$ cat src/rtl/stream_demux.sv
// rtl/stream_demux.sv - two-channel stream demultiplexer with per-channel FIFOs
module stream_demux #(
    parameter int WIDTH = 8,
    parameter int DEPTH = 4
) (
    input  logic                     clk,
    input  logic                     rst,
    input  logic                     in_valid,
    input  logic                     in_sel,
    input  logic [WIDTH-1:0]         in_data,
    output logic                     in_ready,
    output logic                     out0_valid,
    output logic [WIDTH-1:0]         out0_data,
    input  logic                     out0_ready,
    output logic                     out1_valid,
    output logic [WIDTH-1:0]         out1_data,
    input  logic                     out1_ready,
    output logic [$clog2(DEPTH):0]   lvl0,
    output logic [$clog2(DEPTH):0]   lvl1,
    output logic [15:0]              cnt0,
    output logic [15:0]              cnt1
);

    localparam int PW = $clog2(DEPTH);
    localparam int LW = PW + 1;
    localparam logic [LW-1:0] FULL = LW'(DEPTH);

    logic [LW-1:0]    lvl_w  [2];
    logic [15:0]      cnt_w  [2];
    logic [WIDTH-1:0] head_w [2];
    logic [1:0]       valid_w;
    logic [1:0]       take;

    assign take = {out1_ready, out0_ready};

    // Ready looks only at the channel the current word is steered to.
    assign in_ready = in_sel ? (lvl_w[1] != FULL) : (lvl_w[0] != FULL);

    for (genvar k = 0; k < 2; k++) begin : g_ch
        logic [WIDTH-1:0] mem [DEPTH];
        logic [PW-1:0]    wr_ptr;
        logic [PW-1:0]    rd_ptr;
        logic [LW-1:0]    lvl;
        logic [15:0]      cnt;
        logic             sel_match;
        logic             push;
        logic             pop;

        assign sel_match = (k == 0) ? ~in_sel : in_sel;
        assign push      = in_valid & in_ready & sel_match;
        assign pop       = valid_w[k] & take[k];

        assign valid_w[k] = (lvl != '0);
        assign head_w[k]  = mem[rd_ptr];
        assign lvl_w[k]   = lvl;
        assign cnt_w[k]   = cnt;

        // Storage: cleared on reset so the head word reads as zero when empty.
        always_ff @(posedge clk or posedge rst) begin
            if (rst) begin
                for (int i = 0; i < DEPTH; i++) begin
                    mem[i] <= '0;
                end
            end else if (push) begin
                mem[wr_ptr] <= in_data;
            end
        end

        // Pointers, occupancy and delivered-word counter; pointers wrap naturally.
        always_ff @(posedge clk or posedge rst) begin
            if (rst) begin
                wr_ptr <= '0;
                rd_ptr <= '0;
                lvl    <= '0;
                cnt    <= '0;
            end else begin
                if (push) begin
                    wr_ptr <= wr_ptr + PW'(1);
                end
                if (pop) begin
                    rd_ptr <= rd_ptr + PW'(1);
                    cnt    <= cnt + 16'd1;
                end
                case ({push, pop})
                    2'b10:   lvl <= lvl + LW'(1);
                    2'b01:   lvl <= lvl - LW'(1);
                    default: lvl <= lvl;
                endcase
            end
        end
    end

    assign out0_valid = valid_w[0];
    assign out1_valid = valid_w[1];
    assign out0_data  = head_w[0];
    assign out1_data  = head_w[1];
    assign lvl0       = lvl_w[0];
    assign lvl1       = lvl_w[1];
    assign cnt0       = cnt_w[0];
    assign cnt1       = cnt_w[1];

endmodule

$ cat config.mk
export PLATFORM = asap7
export DESIGN_NAME = stream_demux
export DESIGN_NICKNAME = d
export VERILOG_FILES = /design/src/rtl/stream_demux.sv
export SDC_FILE = /design/constraint.sdc
export NUM_CORES = 1
export LEC_CHECK = 0
export BUFFER_PORTS_ARGS = -buffer_cell BUFx2_ASAP7_75t_R
export CAP_MARGIN = 5
export CORE_UTILIZATION = 30
export CORNER = WC
export CTS_CLUSTER_DIAMETER = 10
export DETAILED_ROUTE_END_ITERATION = 8
export PLACE_DENSITY_LB_ADDON = 0.3
export SETUP_SLACK_MARGIN = 5.0
export SLEW_MARGIN = 20
export SYNTH_ARGS = -nofsm -noshare
export SYNTH_HDL_FRONTEND = slang
export SYNTH_SLANG_ARGS = --single-unit
$ cat constraint.sdc
# times in ps, capacitances in fF
create_clock -name clk -period 860 [get_ports clk]
set_input_delay 43 -clock clk [delete_from_list [all_inputs] [get_ports clk]]
set_output_delay 43 -clock clk [all_outputs]
set_load 2 [all_outputs]
$ cat asap7_excerpts/config.mk
# Excerpt of asap7/config.mk
# The design's config.mk overrides what is set with ?=.
export DONT_USE_CELLS          = *x1p*_ASAP7* *xp*_ASAP7*
export DONT_USE_CELLS          += SDF* ICG*
export MIN_ROUTING_LAYER       ?= M2
export MIN_CLK_ROUTING_LAYER   ?= M4
export MAX_ROUTING_LAYER       ?= M7
$ cat asap7_excerpts/tech.lef
# Excerpt of asap7/lef/asap7_tech_1x_201209.lef
LAYER M1
  TYPE ROUTING ;
  DIRECTION VERTICAL ;
  PITCH 0.036 ;
  WIDTH 0.018 ;
END M1
LAYER M2
  TYPE ROUTING ;
  DIRECTION HORIZONTAL ;
  WIDTH 0.018 ;
  PITCH 0.045 0.036 ;
END M2
LAYER M3
  TYPE ROUTING ;
  DIRECTION VERTICAL ;
  PITCH 0.036 ;
  WIDTH 0.018 ;
END M3
LAYER M4
  TYPE ROUTING ;
  DIRECTION HORIZONTAL ;
  PITCH 0.048 ;
  WIDTH 0.024 ;
END M4
LAYER M5
  TYPE ROUTING ;
  DIRECTION VERTICAL ;
  PITCH 0.048 ;
  WIDTH 0.024 ;
END M5
LAYER M6
  TYPE ROUTING ;
  DIRECTION HORIZONTAL ;
  PITCH 0.064 ;
  WIDTH 0.032 ;
END M6
LAYER M7
  TYPE ROUTING ;
  DIRECTION VERTICAL ;
  PITCH 0.064 ;
  WIDTH 0.032 ;
  TYPE ROUTING ;
  DIRECTION VERTICAL ;
END M7
# Excerpt of asap7/lef/asap7sc7p5t_28_R_1x_220121a.lef
SITE asap7sc7p5t
  CLASS CORE ;
  SIZE 0.054 BY 0.270 ;
END asap7sc7p5t
$ cat asap7_excerpts/setRC.tcl
# Excerpt of asap7/setRC.tcl
# kohm/um and fF/um, for estimates until the routed wires are extracted.
set_layer_rc -layer M2 -resistance 4.62311E-02 -capacitance 1.84542E-01
set_layer_rc -layer M3 -resistance 3.63251E-02 -capacitance 1.53955E-01
set_layer_rc -layer M4 -resistance 2.03083E-02 -capacitance 1.89434E-01
set_layer_rc -layer M5 -resistance 1.93005E-02 -capacitance 1.71593E-01
set_layer_rc -layer M6 -resistance 1.18619E-02 -capacitance 1.76146E-01
set_layer_rc -layer M7 -resistance 1.25311E-02 -capacitance 1.47030E-01
set_wire_rc -signal -resistance 3.23151E-02 -capacitance 1.73323E-01
set_wire_rc -clock -resistance 5.13971E-02 -capacitance 1.44549E-01
$ cat asap7_excerpts/cells.lib
/* Excerpt of the cell library that the flow read, with its values unchanged. Cells: for some kinds
   of gate, the type with the most instances after synthesis of the first run. Some cells of the
   worst setup path after layout of the first run are included. Some of that path's arcs have their
   delay table, in full. Of an arc's conditions, only those that set its delay on the path are kept.
   Further tables are examples, with their first few index points only. Units and nominal
   conditions, the same in each file, are given once. Everything else is left out. */
/* asap7/lib/NLDM/asap7sc7p5t_AO_RVT_SS_nldm_211120.lib.gz */
library (asap7sc7p5t_AO_RVT_SS_nldm_211120) {
  delay_model : table_lookup;
  capacitive_load_unit (1,ff);
  leakage_power_unit : "1pW";
  time_unit : "1ps";
  voltage_unit : "1V";
  nom_temperature : 100;
  nom_voltage : 0.63;
  operating_conditions (PVT_0P63V_100C) {
    process : 1;
    temperature : 100;
    voltage : 0.63;
  }
  lu_table_template (delay_template_7x7_x1) {
    variable_1 : input_net_transition;
    variable_2 : total_output_net_capacitance;
  }
  cell (AO21x1_ASAP7_75t_R) {
    area : 0.08748;
    leakage_power () {
      value : 1595.57;
    }
    pin (Y) {
      direction : output;
      function : "(A1 * A2) + (B)";
      max_capacitance : 46.08;
      timing () {
        related_pin : "B";
        timing_sense : positive_unate;
        timing_type : combinational;
        when : "(!A1 * A2)";
        cell_fall (delay_template_7x7_x1) {
          index_1 ("5, 10, 20, 40, 80, 160, 320");
          index_2 ("0.72, 1.44, 2.88, 5.76, 11.52, 23.04, 46.08");
          values ( \
            "31.2939, 35.9284, 43.8623, 58.3496, 86.4216, 142.189, 253.517", \
            "32.5565, 37.1781, 45.1118, 59.6041, 87.6796, 143.442, 254.774", \
            "34.9007, 39.5338, 47.4676, 61.9615, 90.0488, 145.816, 257.153", \
            "39.6074, 44.2429, 52.202, 66.7101, 94.7986, 150.574, 261.908", \
            "46.4002, 51.3717, 59.6695, 74.382, 102.516, 158.295, 269.628", \
            "56.1711, 61.4026, 69.9784, 84.9869, 113.421, 169.265, 280.581", \
            "69.7435, 75.4813, 84.6152, 100.108, 128.731, 184.926, 296.471" \
          );
        }
      }
    }
    pin (A1) {
      direction : input;
      capacitance : 0.514506;
    }
    pin (A2) {
      direction : input;
      capacitance : 0.528252;
    }
    pin (B) {
      direction : input;
      capacitance : 0.529141;
    }
  }
}
/* asap7/lib/NLDM/asap7sc7p5t_INVBUF_RVT_SS_nldm_220122.lib.gz */
library (asap7sc7p5t_INVBUF_RVT_SS_nldm_211120) {
  cell (INVx1_ASAP7_75t_R) {
    area : 0.04374;
    leakage_power () {
      value : 707.158;
    }
    pin (Y) {
      direction : output;
      function : "!A";
      max_capacitance : 46.08;
    }
    pin (A) {
      direction : input;
      capacitance : 0.578766;
    }
  }
}
/* asap7/lib/NLDM/asap7sc7p5t_OA_RVT_SS_nldm_211120.lib.gz */
library (asap7sc7p5t_OA_RVT_SS_nldm_211120) {
  lu_table_template (delay_template_7x7_x1) {
    variable_1 : input_net_transition;
    variable_2 : total_output_net_capacitance;
  }
  cell (OA211x2_ASAP7_75t_R) {
    area : 0.11664;
    pin (Y) {
      direction : output;
      function : "(A1 * B * C) + (A2 * B * C)";
      max_capacitance : 92.16;
      timing () {
        related_pin : "B";
        timing_sense : positive_unate;
        timing_type : combinational;
        when : "(A1 * A2 * C)";
        cell_fall (delay_template_7x7_x1) {
          index_1 ("5, 10, 20, 40, 80, 160, 320");
          index_2 ("1.44, 2.88, 5.76, 11.52, 23.04, 46.08, 92.16");
          values ( \
            "52.6754, 58.8834, 68.6641, 84.8274, 114.046, 170.411, 282.341", \
            "54.3689, 60.5942, 70.3764, 86.6268, 115.854, 172.225, 284.156", \
            "57.5715, 63.7942, 73.5612, 89.8033, 119.07, 175.448, 287.356", \
            "64.5959, 70.8144, 80.6286, 96.8584, 126.142, 182.533, 294.458", \
            "79.7972, 85.8514, 95.6142, 111.83, 141.093, 197.478, 309.389", \
            "105.545, 112.206, 122.343, 138.857, 168.102, 224.511, 336.308", \
            "141.372, 148.87, 160.256, 177.742, 207.79, 264.297, 376.009" \
          );
        }
      }
    }
    pin (A1) {
      direction : input;
      capacitance : 0.452518;
    }
    pin (A2) {
      direction : input;
      capacitance : 0.481403;
    }
    pin (B) {
      direction : input;
      capacitance : 0.364942;
    }
    pin (C) {
      direction : input;
      capacitance : 0.375156;
    }
  }
  cell (OA21x2_ASAP7_75t_R) {
    area : 0.10206;
    leakage_power () {
      value : 2495.68;
    }
    pin (Y) {
      direction : output;
      function : "(A1 * B) + (A2 * B)";
      max_capacitance : 92.16;
    }
    pin (A1) {
      direction : input;
      capacitance : 0.513005;
    }
    pin (A2) {
      direction : input;
      capacitance : 0.542924;
    }
    pin (B) {
      direction : input;
      capacitance : 0.531608;
    }
  }
}
/* asap7/lib/NLDM/asap7sc7p5t_SEQ_RVT_SS_nldm_220123.lib */
library (asap7sc7p5t_SEQ_RVT_SS_nldm_220123) {
  power_lut_template (passive_power_template_7x1) {
    variable_1 : input_transition_time;
  }
  cell (DFFASRHQNx1_ASAP7_75t_R) {
    area : 0.37908;
    leakage_power () {
      value : 4004.39;
    }
    pin (QN) {
      direction : output;
      function : "IQN";
      max_capacitance : 46.08;
    }
    pin (CLK) {
      direction : input;
      capacitance : 0.433982;
      internal_power () {
        when : "(!D * !RESETN * !SETN * !QN)";
        rise_power (passive_power_template_7x1) {
          index_1 ("5, 10");
          values ( \
            "0.212268, 0.210696" \
          );
        }
      }
    }
    pin (D) {
      direction : input;
      capacitance : 0.527811;
    }
    pin (RESETN) {
      direction : input;
      capacitance : 0.704025;
    }
    pin (SETN) {
      direction : input;
      capacitance : 1.02641;
    }
    ff (IQN,IQNN) {
      clear : "!SETN";
      clocked_on : "CLK";
      next_state : "!D";
      preset : "!RESETN";
    }
  }
}
/* asap7/lib/NLDM/asap7sc7p5t_SIMPLE_RVT_SS_nldm_211120.lib.gz */
library (asap7sc7p5t_SIMPLE_RVT_SS_nldm_211120) {
  cell (NAND2x1_ASAP7_75t_R) {
    area : 0.08748;
    leakage_power () {
      value : 1019.9;
    }
    pin (Y) {
      direction : output;
      function : "(!A) + (!B)";
      max_capacitance : 46.08;
    }
    pin (A) {
      direction : input;
      capacitance : 0.924899;
    }
    pin (B) {
      direction : input;
      capacitance : 0.924444;
    }
  }
}
## The excerpt's cells in the synthesized netlist of the first run

Instances and area:

| cell | number | area of all instances (um^2) |
|---|---|---|
| DFFASRHQNx1 | 110 | 41.699 |
| INVx1 | 107 | 4.680 |
| OA21x2 | 78 | 7.961 |
| AO21x1 | 75 | 6.561 |
| NAND2x1 | 51 | 4.461 |
| OA211x2 | 19 | 2.216 |
| types not in the excerpt (20) | 139 | 15.790 |
| all cells | 579 | 83.368 |

## Slew, load and delay along the final worst setup path of the first run

Extracted parasitics: loads include the wires, and delays are computed at the effective capacitance, not at the whole load.

| launch | value |
|---|---|
| path type | reg2out |
| clock arrival at the launching flip-flop | 97.5 ps |

Arc by arc:

| cell | pins | transitions | input wire delay (ps) | input transition (ps) | fanout | output load (fF) | arc delay (ps) | arrival at the output (ps) |
|---|---|---|---|---|---|---|---|---|
| DFFASRHQNx1 | CLK->QN | rise->rise | 0.0 | 44.6 | 5 | 4.20 | 120.8 | 218.4 |
| BUFx2 | A->Y | rise->rise | 0.3 | 82.4 | 30 | 24.83 | 117.4 | 336.1 |
| NAND2x1 | B->Y | rise->fall | 13.3 | 200.2 | 1 | 0.50 | 26.7 | 376.1 |
| OA211x2 | B->Y | fall->fall | 0.0 | 39.7 | 1 | 0.63 | 61.0 | 437.1 |
| AO21x1 | B->Y | fall->fall | 0.0 | 22.8 | 1 | 0.89 | 36.7 | 473.8 |
| BUFx2 | A->Y | fall->fall | 0.1 | 19.3 | 1 | 2.28 | 35.3 | 509.2 |

| end of the path | value |
|---|---|
| arrival time | 509.4 ps |
| data required time | 817.0 ps |
| setup slack | 307.6 ps |

==> results.yml, run 1 <==
cells_and_area:
  utilization: 0.359
  fin_area_sq_um: 98.3
  drive_gt1_frac: 0.328
  antenna_cells: 0
  area_growth_pct: 17.9
  layout.nets: 777
  fin_cells: 890
timing:
  min_period_ps: 552
  setup_ws_ps: 308
  worst_pin_slew_ps: 218
  finClkSkew_ps: 9.46
  fin_crit_sh: 0.642
  slew_headroom: 0.320
  finalMaxSlewViolations: 0
  finalSetupViolCount: 0
  fmax_mhz: 1810
  hold_violations: 0
  rsz0062_at_grt: "false"
  setup-tns-final_ps: 0
  hold_slack_ps: 8.29
die:
  core-area_sq_um: 274
  start_util: 0.304
  ios: 71
  die_x_um: 18.7
  rows: 61
  design.die.area_sq_um: 349
  die_height_um: 18.7
synthesis:
  synth_top_area_share: 0.500
  synthTopCellsByArea: "DFFASRHQNx1, OA21x2, AO21x1"
  synth_common_cells: "DFFASRHQNx1, INVx1, OA21x2"
  ys_warn_count: 1
  avgSynthCellArea_sq_um: 0.144
  synthFlopType: "DFFASRHQNx1"
  syn_inst: 579
  synth_top_cell_by_area: "DFFASRHQNx1"
  seq_area_frac_synth: 0.500
  synthArstFlopShare: 1.00
  synth.most_common_cell: "DFFASRHQNx1"
  synthesis.area_sq_um: 83.4
  ys_ff_latch: 110
  synth_cell_types: 26
placed_design:
  dp.cells: 863
  dp_hpwl_um: 1170
  placed_area_sq_um: 95.6
  place.gp.congestion: 0.539
  place_ws_ps: 377
  io_buffers: 70
detailed_routing:
  ant_nets: 0
  wl_per_cell_um: 1.92
  num_vias: 5699
  via_per_inst: 6.40
  dr_wl_m3_um: 779
  firstDrtPassIters: 3
  routed.top_layer: "M5"
  wl_m2_um: 742
  drt-initial-drc-count: 78
  drc: 0
  wl_m4_um: 162
  routed_wl_um: 1710
pwr:
  vdd_drop_max_uv: 2090
  internal-power_mw: 0.403
  finalPower_mw: 0.634
  leakage_nw: 802
  seqPwrFrac: 0.390
  p_per_area_mw_per_mm2: 6450
  clkPwrFrac: 0.107
  p_comb_frac: 0.503
  power_switching_mw: 0.231
  p_sw_frac: 0.364
clock_network:
  root_buffer: "BUFx4"
  insertion_delay_ps: 101
  cts_buffers: 9
  h-tree-depth: 3
  clkTransAtPathRegs_ps: 45
  cts_buffer_depth: 2
  clock_sinks: 110
  cts_tree: "done"
critical_path:
  r2r-start: "lvl1[2]"
  cpMostUsedCell: "BUFx2"
  path_cells: "BUFx2 > NAND2x1 > OA211x2 > AO21x1 > BUFx2"
  slowest_stage: "DFFASRHQNx1"
  reg2reg_depth: 4
  cp.required_ps: 817
  reg2reg_to: "cnt1[15]"
  end_kind: "output port"
  rrSetupSlack_ps: 367
  slowest_delay_ps: 121
  setup.worst_path.start: "g_ch[1].rd_ptr[0]"
  start_kind: "flip-flop"
  cp.arrival_ps: 509
  worstSetupPathType: "flip-flop to output port"
  cp.depth: 5
  cp_top_family: "buffers and inverters"
  cp_max_fo: 30
  crit_path_end: "out1_data[1]"
  crit_buf_inv: 2
global_routing:
  grt_pass1_wl_um: 2670
  grt_pass1_vias: 5124
  gr-usage-all-layers: 0.0604
  grt_max_degree: 67
  grt.overflow.total: 0
job:
  max_cap_viol_count: 0
worst_hold_path:
  worstHoldPathType: "input pin to flip-flop"
outcome:
  outcome: "finished clean"
## power by group through the flow
stage               sequential, mW  clock, mW  combinational, mW
finish                       0.248     0.0677              0.319
global route                 0.252     0.0727              0.337
CTS                          0.248     0.0693              0.322
floorplan                    0.242          0              0.267
detailed placement           0.251          0              0.321
global placement             0.252          0              0.319
## tightest hold or removal path: stages
cell	delay, ps
BUFx2	27
NAND2x1	23
XNOR2x2	42
## sequential cells by signal, indices dropped and copies added, names as in the netlist
| signal | count |
|---|---|
| cnt1 | 16 |
| lvl0 | 3 |
| g_ch.wr_ptr | 4 |
| g_ch.rd_ptr | 4 |
| cnt0 | 16 |
| g_ch.mem | 64 |
| lvl1 | 3 |
## layout make-up
type / instances / area [sq um]
Fill cell: 1357 / 176
Tap cell: 122 / 3.56
Clock inverter: 3 / 0.292
Tie cell: 110 / 4.81
Inverter: 107 / 4.72
Timing Repair Buffer: 85 / 6.24
Sequential cell: 110 / 41.7
Clock buffer: 13 / 1.57
Multi-Input combinational cell: 340 / 35.4
## metal layers
layer  vias up  global-route usage
M1        2140                   -
M2        3249               0.150
M3         278               0.112
M4          32              0.0256
M5           0              0.0107
M6           0                   0
M7           -                   0
## cells by family after synthesis
kind of cell | after synthesis | share of synthesized area
AO/OA/AOI/OAI | 181 | 0.217
XOR/XNOR | 37 | 0.0719
buffers and inverters | 128 | 0.0750
flip-flops | 110 | 0.500
other | 1 | 0.000525
AND/OR/NAND/NOR | 122 | 0.136
## cells in the final DEF (no fill, tap or decap), drive strengths merged, types with 4 or more instances in the layout
master,n
XNOR2,35
TIEHI,110
NOR2,10
BUF,98
INV,110
AO21,75
OR3,17
OR4,13
OA211,19
DFFASRHQN,110
AND2,12
OR2,5
OA21,78
OR5,9
OAI21,4
NAND2,51
## what timing repair did
| action | 4_1_cts | 5_1_grt |
|---|---|---|
| gates resized for setup | 0 | 0 |
| setup buffers | 0 | 0 |
| endpoints found under the hold margin | 109 | 0 |
| hold buffers | 11 | 0 |
## worst min path at each step
stage	startpoint	to	slack [ps]	cells after the start
5_1_grt	out0_ready	g_ch[0].rd_ptr[0]	1	3
3_5_place_dp	rst	lvl0[1]	92	2
3_3_place_gp	rst	cnt0[2]	91	2
4_1_cts	out0_ready	g_ch[0].rd_ptr[0]	2	3
6_report	out0_ready	cnt0[0]	8	3
2_1_floorplan	in_data[0]	g_ch[0].mem[0]	58	1
(Power assumes the default switching activity.)
==> inputs of run 2 (changes only) <==
- ABC_AREA: unset -> 1
- clock period: 860 -> 560 ps (I/O delays scaled with it)
==> results.yml, run 2 <==
cells_and_area:
  largest_reg_flops: 64
  fillCellCount: 1433
  seq_area_sq_um: 41.7
  drive_gt1_frac: 0.224
  antenna_cells: 0
  area_growth_pct: 15.3
  top_register: "g_ch.mem"
  multi_input_area_sq_um: 39.8
  most-common-layout-cells: "DFFASRHQNx1, TIEHIx1, NAND2x1, BUFx2, OAI21x1"
  layout.nets: 771
job:
  max_cap_viol_count: 0
clock_network:
  clock_sinks: 110
  holdBufCountCts: 13
  cts_buffers: 9
  insertion_delay_ps: 101
  cts_buffer_depth: 2
  cts-resized-gates: 0
  root_buffer: "BUFx4"
  cts_setup_buffers: 0
  clkTransAtPathRegs_ps: 46
  cts_tree: "done"
  h-tree-depth: 3
global_routing:
  grt_pass1_wl_um: 2560
  grt_pass1_vias: 5132
  grt.overflow.total: 0
  grt_max_degree: 48
  gr-usage-all-layers: 0.0544
placed_design:
  place.gp.congestion: 0.526
  io_buffers: 70
  dp_hpwl_um: 1140
synthesis:
  synthSimpleGateAreaFrac: 0.212
  synth_compound_area_frac: 0.185
  synthesis.area_sq_um: 87.9
  syn_inst: 574
  synth_cell_types: 27
  synthTopCellsByArea: "DFFASRHQNx1, NAND2x1, OAI21x1"
  synth_common_cells: "DFFASRHQNx1, NAND2x1, OAI21x1"
  synth.most_common_cell: "DFFASRHQNx1"
  synthArstFlopShare: 1.00
  seq_area_frac_synth: 0.474
  synth_xor_area_frac: 0.0565
  ys_ff_latch: 110
  avgSynthCellArea_sq_um: 0.153
  synth_comb_area_leader: "simple AND/OR/NAND/NOR gates"
  synth_top_cell_by_area: "DFFASRHQNx1"
  synthFlopType: "DFFASRHQNx1"
  synthAdderAreaFrac: 0
  ys_warn_count: 1
  synth_top_area_share: 0.474
critical_path:
  setup.worst_path.start: "g_ch[1].rd_ptr[0]"
  crit_buf_inv: 2
  cp.required_ps: 532
  reg2reg_depth: 8
  cp_max_fo: 10
  reg2reg_to: "g_ch[1].mem[2]"
  cpMostUsedCell: "AO21x1"
  end_kind: "output port"
  cp.arrival_ps: 480
  path_cells: "INVx1 > AO21x1 > AO21x1 > NAND2x1 > BUFx2"
  slowest_stage: "DFFASRHQNx1"
  cp_top_family: "flip-flops"
  r2r-start: "lvl0[1]"
  worstSetupPathType: "flip-flop to output port"
  start_kind: "flip-flop"
  slowest_delay_ps: 143
  rrSetupSlack_ps: 74
worst_hold_path:
  hold_start: "in_data[4]"
  worstHoldPathCells: 4
  hold_end: "g_ch[1].mem[20]"
  worstHoldPathType: "input pin to flip-flop"
die:
  design.die.area_sq_um: 366
  ios: 71
  core-area_sq_um: 290
  rows: 63
  die_x_um: 19.1
  die_height_um: 19.1
  start_util: 0.303
detailed_routing:
  ant_nets: 0
  wl_per_cell_um: 1.77
  drt-initial-drc-count: 113
  firstDrtPassIters: 3
  num_vias: 5382
  routed_wl_um: 1570
  drc: 0
  via_per_inst: 6.06
timing:
  fmax_mhz: 1970
  finClkSkew_ps: 8.80
  worst_pin_slew_ps: 203
  slew_headroom: 0.366
  rsz0062_at_grt: "false"
  finalSetupViolCount: 0
  setup-tns-final_ps: 0
  hold_violations: 0
  min_period_ps: 508
  fin_crit_sh: 0.906
  finalMaxSlewViolations: 0
  hold_slack_ps: 7.48
outcome:
  outcome: "finished clean"
pwr:
  vdd_drop_max_uv: 2430
  p_per_area_mw_per_mm2: 8680
  leakage_nw: 878
==> run 2: changes by cell type after synthesis, sizes merged, moves of 11 or more <==
cell | before | now
INV | 107 | 61
NAND2 | 51 | 109
NAND3 | 0 | 11
NOR2 | 10 | 36
OA21 | 78 | 4
OA211 | 19 | 0
OAI21 | 4 | 72
OR3 | 17 | 0
OR4 | 13 | 0
XNOR2 | 35 | 0
XOR2 | 2 | 31
==> run 2: where the power goes <==
group	total [mW]	internal [mW]	switching (mW)
combinational	0.415	0.197	0.217
clock	0.0976	0.0367	0.0609
sequential	0.367	0.296	0.0708
==> run 2: worst max path at each step <==
stage                                 end  slack, ps  depth (start not counted)
after global placement           cnt0[11]         81                          6
after detailed placement  g_ch[1].mem[17]         76                          8
final                        out1_data[3]         52                          5
after global routing         out1_data[3]         27                          5
after floorplan                   cnt0[0]         14                          1
after CTS                    out1_data[3]         43                          5
==> run 2: layout make-up <==
cell class                      instances  area share
Tap cell                              126      0.0362
Tie cell                              110      0.0475
Inverter                               61      0.0282
Multi-Input combinational cell        373       0.393
Clock inverter                          4     0.00360
Clock buffer                           12      0.0132
Sequential cell                       110       0.411
Timing Repair Buffer                   92      0.0672
==> run 2: routing by layer <==
layer | share of wire | up-vias | GRT usage | wire length, um
M3 | 0.46 | 165 | 0.103 | 727
M2 | 0.46 | 3086 | 0.133 | 717
M6 | 0 | 0 | 0 | 0
M5 | 0.022 | 0 | 0.0123 | 34
M7 | 0 | - | 0 | 0
M1 | - | 2081 | - | -
M4 | 0.058 | 50 | 0.0182 | 91
==> run 2: worst reg2reg max path, delay by kind of cell (launching register included) <==
kind               cells  stage delay, ps
and+or+nand+nor        7             306
DFF                    1             131
AOI/OAI and AO/OA      1              17
==> run 2: logic make-up after synthesis <==
family | after synthesis
other | 1
XOR/XNOR | 31
buffers and inverters | 90
AO/OA/AOI/OAI | 157
AND/OR/NAND/NOR | 185
flip-flops | 110
==> run 2: stage by stage <==
step	worst slack, ps	instances	power, mW	area [sq um]	util
after detailed placement	75.8	859	0.794	98.7	0.340
after global placement	80.9	859	0.792	98.7	0.340
after floorplan	13.6	683	0.708	92.7	-
after global routing	27.0	888	0.921	101	0.349
final	52.5	888	0.880	101	0.349
after CTS	43.5	888	0.890	101	0.349
==> inputs of run 3 (changes only) <==
- CORE_UTILIZATION: 30 -> 40
==> results.yml, run 3 (synthesis gave the netlist of run 2 again) <==
outcome:
  outcome: "finished clean"
pwr:
  p_per_area_mw_per_mm2: 8670
  vdd_drop_max_uv: 2170
  leakage_nw: 890
detailed_routing:
  firstDrtPassIters: 3
  via_per_inst: 6.24
  drt-initial-drc-count: 81
  drc: 0
  wl_per_cell_um: 1.76
  ant_nets: 0
  num_vias: 5432
  routed_wl_um: 1530
timing:
  setup_ws_ps: 55.1
  hold_slack_ps: 8.32
  finalMaxSlewViolations: 0
  finClkSkew_ps: 6.79
  setup-tns-final_ps: 0
  min_period_ps: 505
  fmax_mhz: 1980
  fin_crit_sh: 0.902
  worst_pin_slew_ps: 199
  slew_headroom: 0.378
  finalSetupViolCount: 0
  rsz0062_at_grt: "false"
  hold_violations: 0
cells_and_area:
  seq_area_sq_um: 41.7
  largest_reg_flops: 64
  most-common-layout-cells: "DFFASRHQNx1, TIEHIx1, NAND2x1, BUFx2, OAI21x1"
  antenna_cells: 0
  multi_input_area_sq_um: 39.8
  fillCellCount: 1104
  layout.nets: 773
  area_growth_pct: 15.3
  drive_gt1_frac: 0.225
  top_register: "g_ch.mem"
global_routing:
  grt_pass1_wl_um: 2510
  gr-usage-all-layers: 0.0683
  grt_max_degree: 67
  grt.overflow.total: 0
  grt_pass1_vias: 5168
critical_path:
  cp_max_fo: 10
  reg2reg_depth: 8
  cp.arrival_ps: 477
  worstSetupPathType: "flip-flop to output port"
  cpMostUsedCell: "AO21x1"
  end_kind: "output port"
  slowest_delay_ps: 141
  slowest_stage: "DFFASRHQNx1"
  start_kind: "flip-flop"
  cp.required_ps: 532
  path_cells: "INVx1 > AO21x1 > AO21x1 > NAND2x1 > BUFx2"
clock_network:
  cts_buffers: 9
  h-tree-depth: 3
  root_buffer: "BUFx4"
  clock_sinks: 110
  cts_buffer_depth: 2
  clkTransAtPathRegs_ps: 47
  cts-resized-gates: 0
  insertion_delay_ps: 96
  cts_tree: "done"
placed_design:
  place_ws_ps: 75.0
  io_buffers: 70
  dp_hpwl_um: 1130
  place.gp.congestion: 0.559
die:
  die_x_um: 16.8
  die_height_um: 16.8
  start_util: 0.408
  core-area_sq_um: 216
  rows: 54
  design.die.area_sq_um: 283
  ios: 71
worst_hold_path:
  worstHoldPathType: "input pin to flip-flop"
  worstHoldPathCells: 4
job:
  max_cap_viol_count: 0
-- run 3: per-layer routing --
layer	up-vias	global-route usage	wire (um)
M7	-	0	0
M6	0	0	0
M5	0	0.0204	40
M4	47	0.0176	114
M3	230	0.136	776
M2	3071	0.160	598
M1	2084	-	-
-- run 3: worst max-delay path: cells and delay by family (launching register included) --
| family | cells | cell delay [ps] |
|---|---|---|
| AO/OA/AOI/OAI | 2 | 86 |
| buffers and inverters | 2 | 124 |
| AND/OR/NAND/NOR | 1 | 25 |
| flip-flops | 1 | 141 |
-- run 3: final timing paths --
| check | from | endpoint | slack, ps |
|---|---|---|---|
| max | g_ch[0].rd_ptr[0] | out0_data[5] | 55 |
| min | in_data[6] | g_ch[1].mem[22] | 8 |
| max reg2reg | lvl0[0] | g_ch[0].mem[2] | 71 |
| min reg2reg | g_ch[0].mem[25] | g_ch[0].mem[25] | 80 |
| max in group asynchronous | rst | g_ch[0].mem[17] | 340 |
| min in group asynchronous | rst | cnt0[3] | 17 |
-- run 3: layout make-up --
type | count | share of cell area
inverters | 61 | 0.0282
clock buffers | 13 | 0.0145
well taps | 108 | 0.0311
multi-input cells | 373 | 0.393
tie cells | 110 | 0.0475
repair buffers | 94 | 0.0731
clock inverters | 2 | 0.00173
flip-flops and latches | 110 | 0.411
-- run 3: metrics by stage --
step | instances | total power [mW] | utilization | instance area, sq um
global route | 871 | 0.917 | 0.470 | 101
floorplan | 683 | 0.708 | - | 92.7
finish | 871 | 0.879 | 0.470 | 101
global placement | 840 | 0.786 | 0.455 | 98.1
detailed placement | 840 | 0.792 | 0.455 | 98.1
CTS | 867 | 0.886 | 0.467 | 101
-- run 3: where the power goes --
group          switching (mW)  internal, mW
logic                   0.216         0.198
clock network          0.0569        0.0386
registers              0.0730         0.296
total                   0.346         0.532
-- run 3: repair_timing --
action | in CTS | in global routing
setup buffers | 0 | 0
hold buffers | 12 | 2
hold endpoints to repair | 132 | 15
